**src/rtl/multicycle_controller.sv**
```systemverilog
// Multi-cycle FETCH/DECODE/EXEC/MEM/WB sequencer for a single-issue MIPS datapath.
// Drives per-phase datapath strobes with ready handshakes and memory-timeout detection.
module multicycle_controller #(
    parameter int unsigned MEM_TIMEOUT = 15,
    parameter int unsigned RETIRE_W    = 16
) (
    input  logic                clk_i,
    input  logic                rst_i,
    input  logic                run_i,
    input  logic [5:0]          opcode_i,
    input  logic                zero_out_i,
    input  logic                imem_ready_i,
    input  logic                dmem_ready_i,
    output logic                imem_req_o,
    output logic                ir_load_o,
    output logic                pc_write_en_o,
    output logic [1:0]          pc_sel_o,
    output logic                alu_src_sel_o,
    output logic                dmem_read_en_o,
    output logic                dmem_write_en_o,
    output logic                reg_write_en_o,
    output logic                reg_dst_sel_o,
    output logic                wb_sel_o,
    output logic                instr_retired_o,
    output logic [RETIRE_W-1:0] retired_count_o,
    output logic                illegal_op_o,
    output logic                timeout_o,
    output logic [2:0]          state_o
);

    localparam int unsigned CntW = (MEM_TIMEOUT < 1) ? 1 : $clog2(MEM_TIMEOUT + 1);
    localparam logic [CntW-1:0] TimeoutVal = CntW'(MEM_TIMEOUT);

    localparam logic [5:0] OpRtype = 6'h00;
    localparam logic [5:0] OpLw    = 6'h23;
    localparam logic [5:0] OpSw    = 6'h2B;
    localparam logic [5:0] OpBeq   = 6'h04;
    localparam logic [5:0] OpJ     = 6'h02;

    typedef enum logic [2:0] {
        StIdle   = 3'd0,
        StFetch  = 3'd1,
        StDecode = 3'd2,
        StExec   = 3'd3,
        StMem    = 3'd4,
        StWb     = 3'd5,
        StHalt   = 3'd6
    } state_e;

    state_e              state_q, state_d;
    logic [CntW-1:0]     cnt_q, cnt_d;
    logic [RETIRE_W-1:0] retired_count_q, retired_count_d;
    logic                illegal_q, illegal_d;
    logic                timeout_q, timeout_d;
    logic                retire;

    always_comb begin
        state_d         = state_q;
        cnt_d           = cnt_q;
        illegal_d       = illegal_q;
        timeout_d       = timeout_q;
        retire          = 1'b0;
        imem_req_o      = 1'b0;
        ir_load_o       = 1'b0;
        pc_write_en_o   = 1'b0;
        pc_sel_o        = 2'b00;
        alu_src_sel_o   = 1'b0;
        dmem_read_en_o  = 1'b0;
        dmem_write_en_o = 1'b0;
        reg_write_en_o  = 1'b0;
        reg_dst_sel_o   = 1'b0;
        wb_sel_o        = 1'b0;

        case (state_q)
            StIdle: begin
                if (run_i) begin
                    state_d = StFetch;
                    cnt_d   = '0;
                end
            end
            StFetch: begin
                imem_req_o = 1'b1;
                // Ready on the final count still wins over the fault.
                if (imem_ready_i) begin
                    ir_load_o = 1'b1;
                    state_d   = StDecode;
                end else if (cnt_q == TimeoutVal) begin
                    state_d   = StHalt;
                    timeout_d = 1'b1;
                end else begin
                    cnt_d = cnt_q + CntW'(1);
                end
            end
            StDecode: begin
                case (opcode_i)
                    OpJ: begin
                        pc_write_en_o = 1'b1;
                        pc_sel_o      = 2'b10;
                        retire        = 1'b1;
                    end
                    OpRtype, OpLw, OpSw, OpBeq: state_d = StExec;
                    default: begin
                        state_d   = StHalt;
                        illegal_d = 1'b1;
                    end
                endcase
            end
            StExec: begin
                case (opcode_i)
                    OpRtype: state_d = StWb;
                    OpLw, OpSw: begin
                        alu_src_sel_o = 1'b1;
                        state_d       = StMem;
                        cnt_d         = '0;
                    end
                    OpBeq: begin
                        pc_write_en_o = 1'b1;
                        pc_sel_o      = zero_out_i ? 2'b01 : 2'b00;
                        retire        = 1'b1;
                    end
                    default: begin
                        state_d   = StHalt;
                        illegal_d = 1'b1;
                    end
                endcase
            end
            StMem: begin
                alu_src_sel_o   = 1'b1;
                dmem_read_en_o  = (opcode_i == OpLw);
                dmem_write_en_o = (opcode_i != OpLw);
                if (dmem_ready_i) begin
                    if (opcode_i == OpLw) begin
                        state_d = StWb;
                    end else begin
                        pc_write_en_o = 1'b1;
                        retire        = 1'b1;
                    end
                end else if (cnt_q == TimeoutVal) begin
                    state_d   = StHalt;
                    timeout_d = 1'b1;
                end else begin
                    cnt_d = cnt_q + CntW'(1);
                end
            end
            StWb: begin
                reg_write_en_o = 1'b1;
                reg_dst_sel_o  = (opcode_i == OpRtype);
                wb_sel_o       = (opcode_i == OpLw);
                alu_src_sel_o  = (opcode_i == OpLw);
                pc_write_en_o  = 1'b1;
                retire         = 1'b1;
            end
            StHalt: state_d = StHalt;
            default: state_d = StHalt;
        endcase

        // run is sampled at retire so a dropped run still lets the instruction finish.
        if (retire) begin
            state_d = run_i ? StFetch : StIdle;
            cnt_d   = '0;
        end
        retired_count_d = retired_count_q + RETIRE_W'(retire);
    end

    always_ff @(posedge clk_i or posedge rst_i) begin
        if (rst_i) begin
            state_q         <= StIdle;
            cnt_q           <= '0;
            retired_count_q <= '0;
            illegal_q       <= 1'b0;
            timeout_q       <= 1'b0;
        end else begin
            state_q         <= state_d;
            cnt_q           <= cnt_d;
            retired_count_q <= retired_count_d;
            illegal_q       <= illegal_d;
            timeout_q       <= timeout_d;
        end
    end

    assign instr_retired_o = retire;
    assign retired_count_o = retired_count_q;
    assign illegal_op_o    = illegal_q;
    assign timeout_o       = timeout_q;
    assign state_o         = state_q;

endmodule

```
**config.mk**
```make
export PLATFORM = ihp-sg13g2
export DESIGN_NAME = multicycle_controller
export DESIGN_NICKNAME = d
export VERILOG_FILES = /design/src/rtl/multicycle_controller.sv
export SDC_FILE = /design/constraint.sdc
export NUM_CORES = 1
export LEC_CHECK = 0
export ABC_AREA = 1
export BUFFER_PORTS_ARGS = -buffer_cell sg13g2_buf_2
export CAP_MARGIN = 20
export CORE_MARGIN = 25
export CORE_UTILIZATION = 50
export CTS_BUF_LIST = sg13g2_buf_2
export DETAILED_ROUTE_END_ITERATION = 10
export PLACE_DENSITY = 0.78
export SYNTH_ARGS = -nofsm -noshare
export SYNTH_HDL_FRONTEND = slang
export SYNTH_SLANG_ARGS = --single-unit
```
**constraint.sdc**
```tcl
create_clock -name clk_i -period 3.3 [get_ports clk_i]
set_input_delay 0.33 -clock clk_i [delete_from_list [all_inputs] [get_ports clk_i]]
set_output_delay 0.33 -clock clk_i [all_outputs]
set_load 0.1 [all_outputs]
```
# ---- Yosys cells after proc, flatten, opt, wreduce, memory -nomap -nowiden
# Index checks and enable logic that the tools add are counted.
# Widths: inputs -> output; s select.
dict set report totals {
  memories 0
  output_inout_bits 33
  ramBits 0
  register_bits 25
  latch_bits 0
  wordCells 85
  rom_bits 0
}
dict set report classes {
  magnitude_cmp 0
  shifts 0
  n_mux 43
  bitwise_logic 0
  n_div 0
  reduce_logical 12
  n_eq_ne 23
  multipliers 0
  addsub 2
}
# cell n
set ops {}
lappend ops {{$mux 4} 6}
lappend ops {{$mux 1} 21}
lappend ops {{$mux 3} 6}
lappend ops {{$pmux 3 s6} 1}
lappend ops {{$add 16x1->16} 1}
lappend ops {{$pmux 4 s4} 1}
lappend ops {{$ne 3x3->1 const B} 5}
lappend ops {{$eq 6x6->1 const B} 2}
lappend ops {{$ne 2x2->1 const B} 5}
lappend ops {{$reduce_and 5->1} 2}
lappend ops {{$pmux 3 s3} 1}
lappend ops {{$eq 3x2->1 const B} 2}
lappend ops {{$eq 3x3->1 const B} 2}
lappend ops {{$eq 6x2->1 const B} 1}
lappend ops {{$eq 6x3->1 const B} 1}
lappend ops {{$logic_not 6->1} 1}
lappend ops {{$ne 6x6->1 const B} 1}
lappend ops {{$pmux 3 s2} 1}
lappend ops {{$reduce_and 3->1} 2}
lappend ops {{$reduce_bool 5->1} 1}
lappend ops {{$reduce_or 5->1} 1}
lappend ops {{$add 4x1->4 const B} 1}
lappend ops {{$eq 4x4->1 const B} 1}
lappend ops {{$ne 4x4->1 const B} 1}
lappend ops {{11 further kinds} 13}

# ---- Logic depth before layout (Yosys ltp)
dict set report depth {
  depth_word 6
  mapped_depth 16
}

# ---- Worst setup path after synthesis
# Ideal clock, no wire load.
dict set report synth_path {
  path_type {register to register}
  startpoint {register state_q[0] (netlist: state_o[0])}
  endpoint {register retired_count_q[15] (netlist: retired_count_o[15])}
  t_required_ns 3.178
  arrival_ns 3.328
  setup_time_ns 0.122
  slack_ns -0.150
  path_stages_with_launch 14
  synth_period_minus_slack_ns 3.450
  path_cell_list {dfrbpq_1 > inv_1 > nor3_1 > a21oi_1 > nand2_2 > nand4_1 > nor3_2 > nand4_1 > nor3_2 > nand3_1 > nor2_1 > nand3_1 > nand2_1 > nand2_1}
}
dict set report synth_between {
  elab_chain_cells 3
}
# item line_no
set synth_lines {}
lappend synth_lines {{start, declared} 50} ;# state_e state_q, state_d;
lappend synth_lines {{start signal, assigned} 167} ;# state_q <= StIdle;
lappend synth_lines {{start signal, assigned} 173} ;# state_q <= state_d;
lappend synth_lines {{$eq 3x3->1 or $eq 3x2->1 (tied branches)} 74} ;# case (state_q)
lappend synth_lines {{$pmux 1 s4 (*)} 74}
lappend synth_lines {{named net instr_retired_o} 24} ;# output logic instr_retired_o,
lappend synth_lines {{$add 16x1->16 (*)} 162} ;# retired_count_d = retired_count_q + RETIRE_W'(retire);
lappend synth_lines {{named net retired_count_d[15]} 52} ;# logic [RETIRE_W-1:0] retired_count_q, retired_count_d;
lappend synth_lines {{end signal, assigned} 175} ;# retired_count_q <= retired_count_d;
lappend synth_lines {{end, declared} 52}
# Mark *: on every way through the listed nets, which the timed path passes. The rest lies on a longest branch.
# A chain may end at the register's enable or synchronous reset.

# ---- Final worst setup path
dict set report layout_path {
  startpoint {register state_q[1] (netlist: state_o[1])}
  endpoint {register retired_count_q[15] (netlist: retired_count_o[15])}
}
dict set report layout_between {
  elab_chain_cells 3
}
# item line_no
set layout_lines {}
lappend layout_lines {{$eq 3x3->1 or $eq 3x2->1 (tied branches)} 74}
lappend layout_lines {{$pmux 1 s4 (*)} 74}
lappend layout_lines {{$add 16x1->16 (*)} 162}
lappend layout_lines {{named net retired_count_d[15]} 52}
# Marked as above.

==> results.sh <==
export IMPL_report_power_total_uw=509
export IMPL_grt_pass1_vias=1225
export IMPL_finalHoldViolCount=0
export IMPL_postPlaceCellArea_sq_um=2900
export IMPL_postCtsHoldBufs=0
export IMPL_synth_area_sq_um=2480
export IMPL_share_comb_of_total_power_pct=3.3
export IMPL_synth_distinct_cells=24
export IMPL_worst_endpoint_arrival_ns=2.37
export IMPL_initial_core_util_pct=52.5
export IMPL_dp_worst_setup_slack_ns=0.950
export IMPL_cts_buffers_inserted=5
export IMPL_drc=0
export IMPL_totalWireLength_microns=5090
export IMPL_die_width_microns=120
export IMPL_post_synth_top_count_cell="sg13g2_inv_1"
export IMPL_drv_cap=0
export IMPL_power_switching_share_pct=14.4
export IMPL_n_tap_cell=0
export IMPL_metal3_routed_length_microns=1660
export IMPL_slew_viol_final=0
export IMPL_clock_network_latency_to_the_later_pin_of_the_worst_skew_pair_ns=0.20
export IMPL_final_design_area_no_fill_sq_um=2970
export IMPL_period_needed_ns=2.28
export IMPL_worst_path_most_repeated_cell="sg13g2_nor3_2"
export IMPL_tritoncts="built"
export IMPL_critical_path_top_delay_family="simple AND/OR/NAND/NOR gates"
export IMPL_finalSetupViolCount=0
export IMPL_io_pins=45
export IMPL_post_dp_hpwl_microns=4400
export IMPL_buffer_ports_inserted=44
export IMPL_viasPerCell=5.38
export IMPL_fillers=263
export IMPL_synth_sequential_area_ratio_pct=49.3
export IMPL_grt_ovfl_total=0
export IMPL_cts_num_sinks=25
export IMPL_share_seq_of_total_power_pct=77.9
export IMPL_power_static_leakage_uw=0.122
export IMPL_rsz0062_at_grt="no"
export IMPL_antenna_cells=0
export IMPL_total_die_area_sq_um=14500
export IMPL_synth_area_top_cells="sg13g2_dfrbpq_1 49%, sg13g2_nor2_1 8.5%, sg13g2_inv_1 7.0%"
export IMPL_syn_num_nets=183
export IMPL_slew_limit_headroom_pct=88.6
export IMPL_drt_pass1_iterations=4
export IMPL_path_clk_slew_ns=0.07
export IMPL_critPathMaxStageDelay_ns=0.32
export IMPL_num_vias=1210
export IMPL_cts_htree_levels=2
export IMPL_antenna_found_initial=0
export IMPL_crit_path_start_kind="flop"
export IMPL_yosys_warning_count=1
export IMPL_global_route_wire_length_before_repair_microns=8060
export IMPL_grt_util_all_layers_pct=5.10
export IMPL_gp_congestion=0.480
export IMPL_synth_main_ff_cell="sg13g2_dfrbpq_1"
export IMPL_fp_dieH_microns=120
export IMPL_crit_buf_inv=1
export IMPL_cpMaxStageDelayCell="sg13g2_dfrbpq_1"
export IMPL_final_worst_path_period_share_pct=69.2
export IMPL_number_of_max_fanout_violations_in_the_final_report=0
export IMPL_post_drt_wl_per_cell_microns=22.6
export IMPL_switching_power_uw=73.1
export IMPL_fp_row_count=18
export IMPL_transition_at_the_pin_with_the_smallest_max_transition_slack_ns=0.286
export IMPL_final_critical_path_setup_slack_ns=1.02
export IMPL_area_growth_synth_to_final_pct=19.4
export IMPL_clkPwrFrac_pct=18.7
export IMPL_post_cts_repair_setup_buffers=0
export IMPL_timing_setup_critical_path_class="reg2reg"
export IMPL_holdCritPathClass="reg2reg"
export IMPL_drt_metal2_wl_microns=3370
export IMPL_timing_clock_skew_ns=0.00722
export IMPL_metal4WireLength_microns=58
export IMPL_post_cts_resize_count=0
export IMPL_cp_end_kind="flop"
export IMPL_timing_critical_path_cells="inv_4 > nor3_2 > nand2_2 > nor2_2 > nor2_1 > nand2_2 > nand4_1 > nor3_2 > nand4_1 > nor3_2 > nand3_1 > nor3_2 > nand3_1 > nand2_1"
export IMPL_timing_fmax_ghz=0.438
export IMPL_postLayoutCoreUtil_pct=62.6
export IMPL_synth_top_area_share_pct=49.3
export IMPL_status="completed"
export IMPL_netlist_top_cells_count="32 x sg13g2_inv_1, 29 x sg13g2_nor2_1, 25 x sg13g2_dfrbpq_1"
export IMPL_clock_root_buffer="sg13g2_buf_2"
export IMPL_irDropWorstVdd_mv=1.17
export IMPL_power_internal_uw=435
export IMPL_antenna_nets_post_route=0
export IMPL_largest_net_degree_at_the_start_of_global_routing=9
export IMPL_synth_ff_latch_count=25
export IMPL_timing_critical_path_required_ns=3.39
export IMPL_final_layout_size_suffix_gt1_share_pct=28.0
export IMPL_post_synth_cell_area_avg_sq_um=14.5
export IMPL_worst_path_max_fanout=8
export IMPL_synthDominantAreaCellType="sg13g2_dfrbpq_1"
export IMPL_nNetsFinal=236
export IMPL_powerDensity_nw_per_um2=171
export IMPL_fin_setup_tns_ns=0
export IMPL_core_area_sq_um=4740
export IMPL_drt_iter0_markers=125
export IMPL_cts_max_path_buffers=2
export IMPL_syn_inst=171
-- layer usage --
metal | vias up | part of all wire [%] | track usage (%)
Metal1 | 665 | - | -
Metal4 | 0 | 1.1 | 0
Metal2 | 527 | 66 | 15.0
Metal5 | - | 0 | 0
Metal3 | 18 | 33 | 6.46
-- state kept, by name, indices dropped and copies added, names as in the netlist --
| name | flops |
|---|---|
| cnt_q | 4 |
| illegal_op_o | 1 |
| timeout_o | 1 |
| state_o | 3 |
| retired_count_o | 16 |
-- through the flow --
step	std cells	hold slack, ns
floorplan	171	0.272
global placement	217	0.274
detailed placement	217	0.277
CTS	225	0.294
global route	225	0.303
finish	225	0.291
-- layout make-up --
cell class / instances / area, sq um / share of cell area (%)
sequential: 25 / 1220 / 41.3
multi-input combinational: 111 / 1060 / 35.8
timing repair buffer: 47 / 421 / 14.2
inverter: 34 / 196 / 6.61
clock buffer: 5 / 45.4 / 1.53
clock inverter: 3 / 16.3 / 0.550
-- cell usage in the layout (no fill, tap or decap) --
cell	netlist	layout
sg13g2_a21o_1	2	2
sg13g2_a21oi_1	9	9
sg13g2_a221oi_1	1	1
sg13g2_a22oi_1	2	2
sg13g2_and2_1	1	1
sg13g2_and3_1	1	1
sg13g2_buf_1	1	3
sg13g2_buf_2	0	49
sg13g2_dfrbpq_1	25	25
sg13g2_inv_1	32	35
sg13g2_inv_4	2	2
sg13g2_nand2_1	13	13
sg13g2_nand2_2	3	3
sg13g2_nand2b_1	3	3
sg13g2_nand3_1	12	12
sg13g2_nand3b_1	1	1
sg13g2_nand4_1	3	3
sg13g2_nor2_1	29	29
sg13g2_nor2_2	3	3
sg13g2_nor2b_1	6	6
sg13g2_nor3_1	7	6
sg13g2_nor3_2	5	6
sg13g2_o21ai_1	1	1
sg13g2_xnor2_1	5	5
sg13g2_xor2_1	4	4
-- kinds of logic after synthesis --
logic type | synth area share, %
DFF | 49.3
buffers and inverters | 8.18
AOI/OAI and AO/OA | 6.13
and+or+nand+nor | 31.1
xor gates and xnor gates | 5.26
-- power by group through the flow --
stage,clock network (uW),registers (uW),logic (uW)
2_1_floorplan,0,406,7.45
3_3_place_gp,0,404,16.2
3_5_place_dp,0,404,16.9
4_1_cts,97.4,396,16.9
5_1_grt,109,395,18.8
6_report,95.3,396,16.8
-- final timing paths --
path	start	to	slack [ns]	depth (start not counted)
max	state_o[1]	retired_count_o[15]	1.02	14
min	illegal_op_o	illegal_op_o	0.29	1
max reg2reg	state_o[1]	retired_count_o[15]	1.02	14
min reg2reg	illegal_op_o	illegal_op_o	0.29	1
max in group asynchronous	rst_i	retired_count_o[4]	2.56	3
min in group asynchronous	rst_i	retired_count_o[2]	0.47	2
Power figures use the tool's default switching activity.
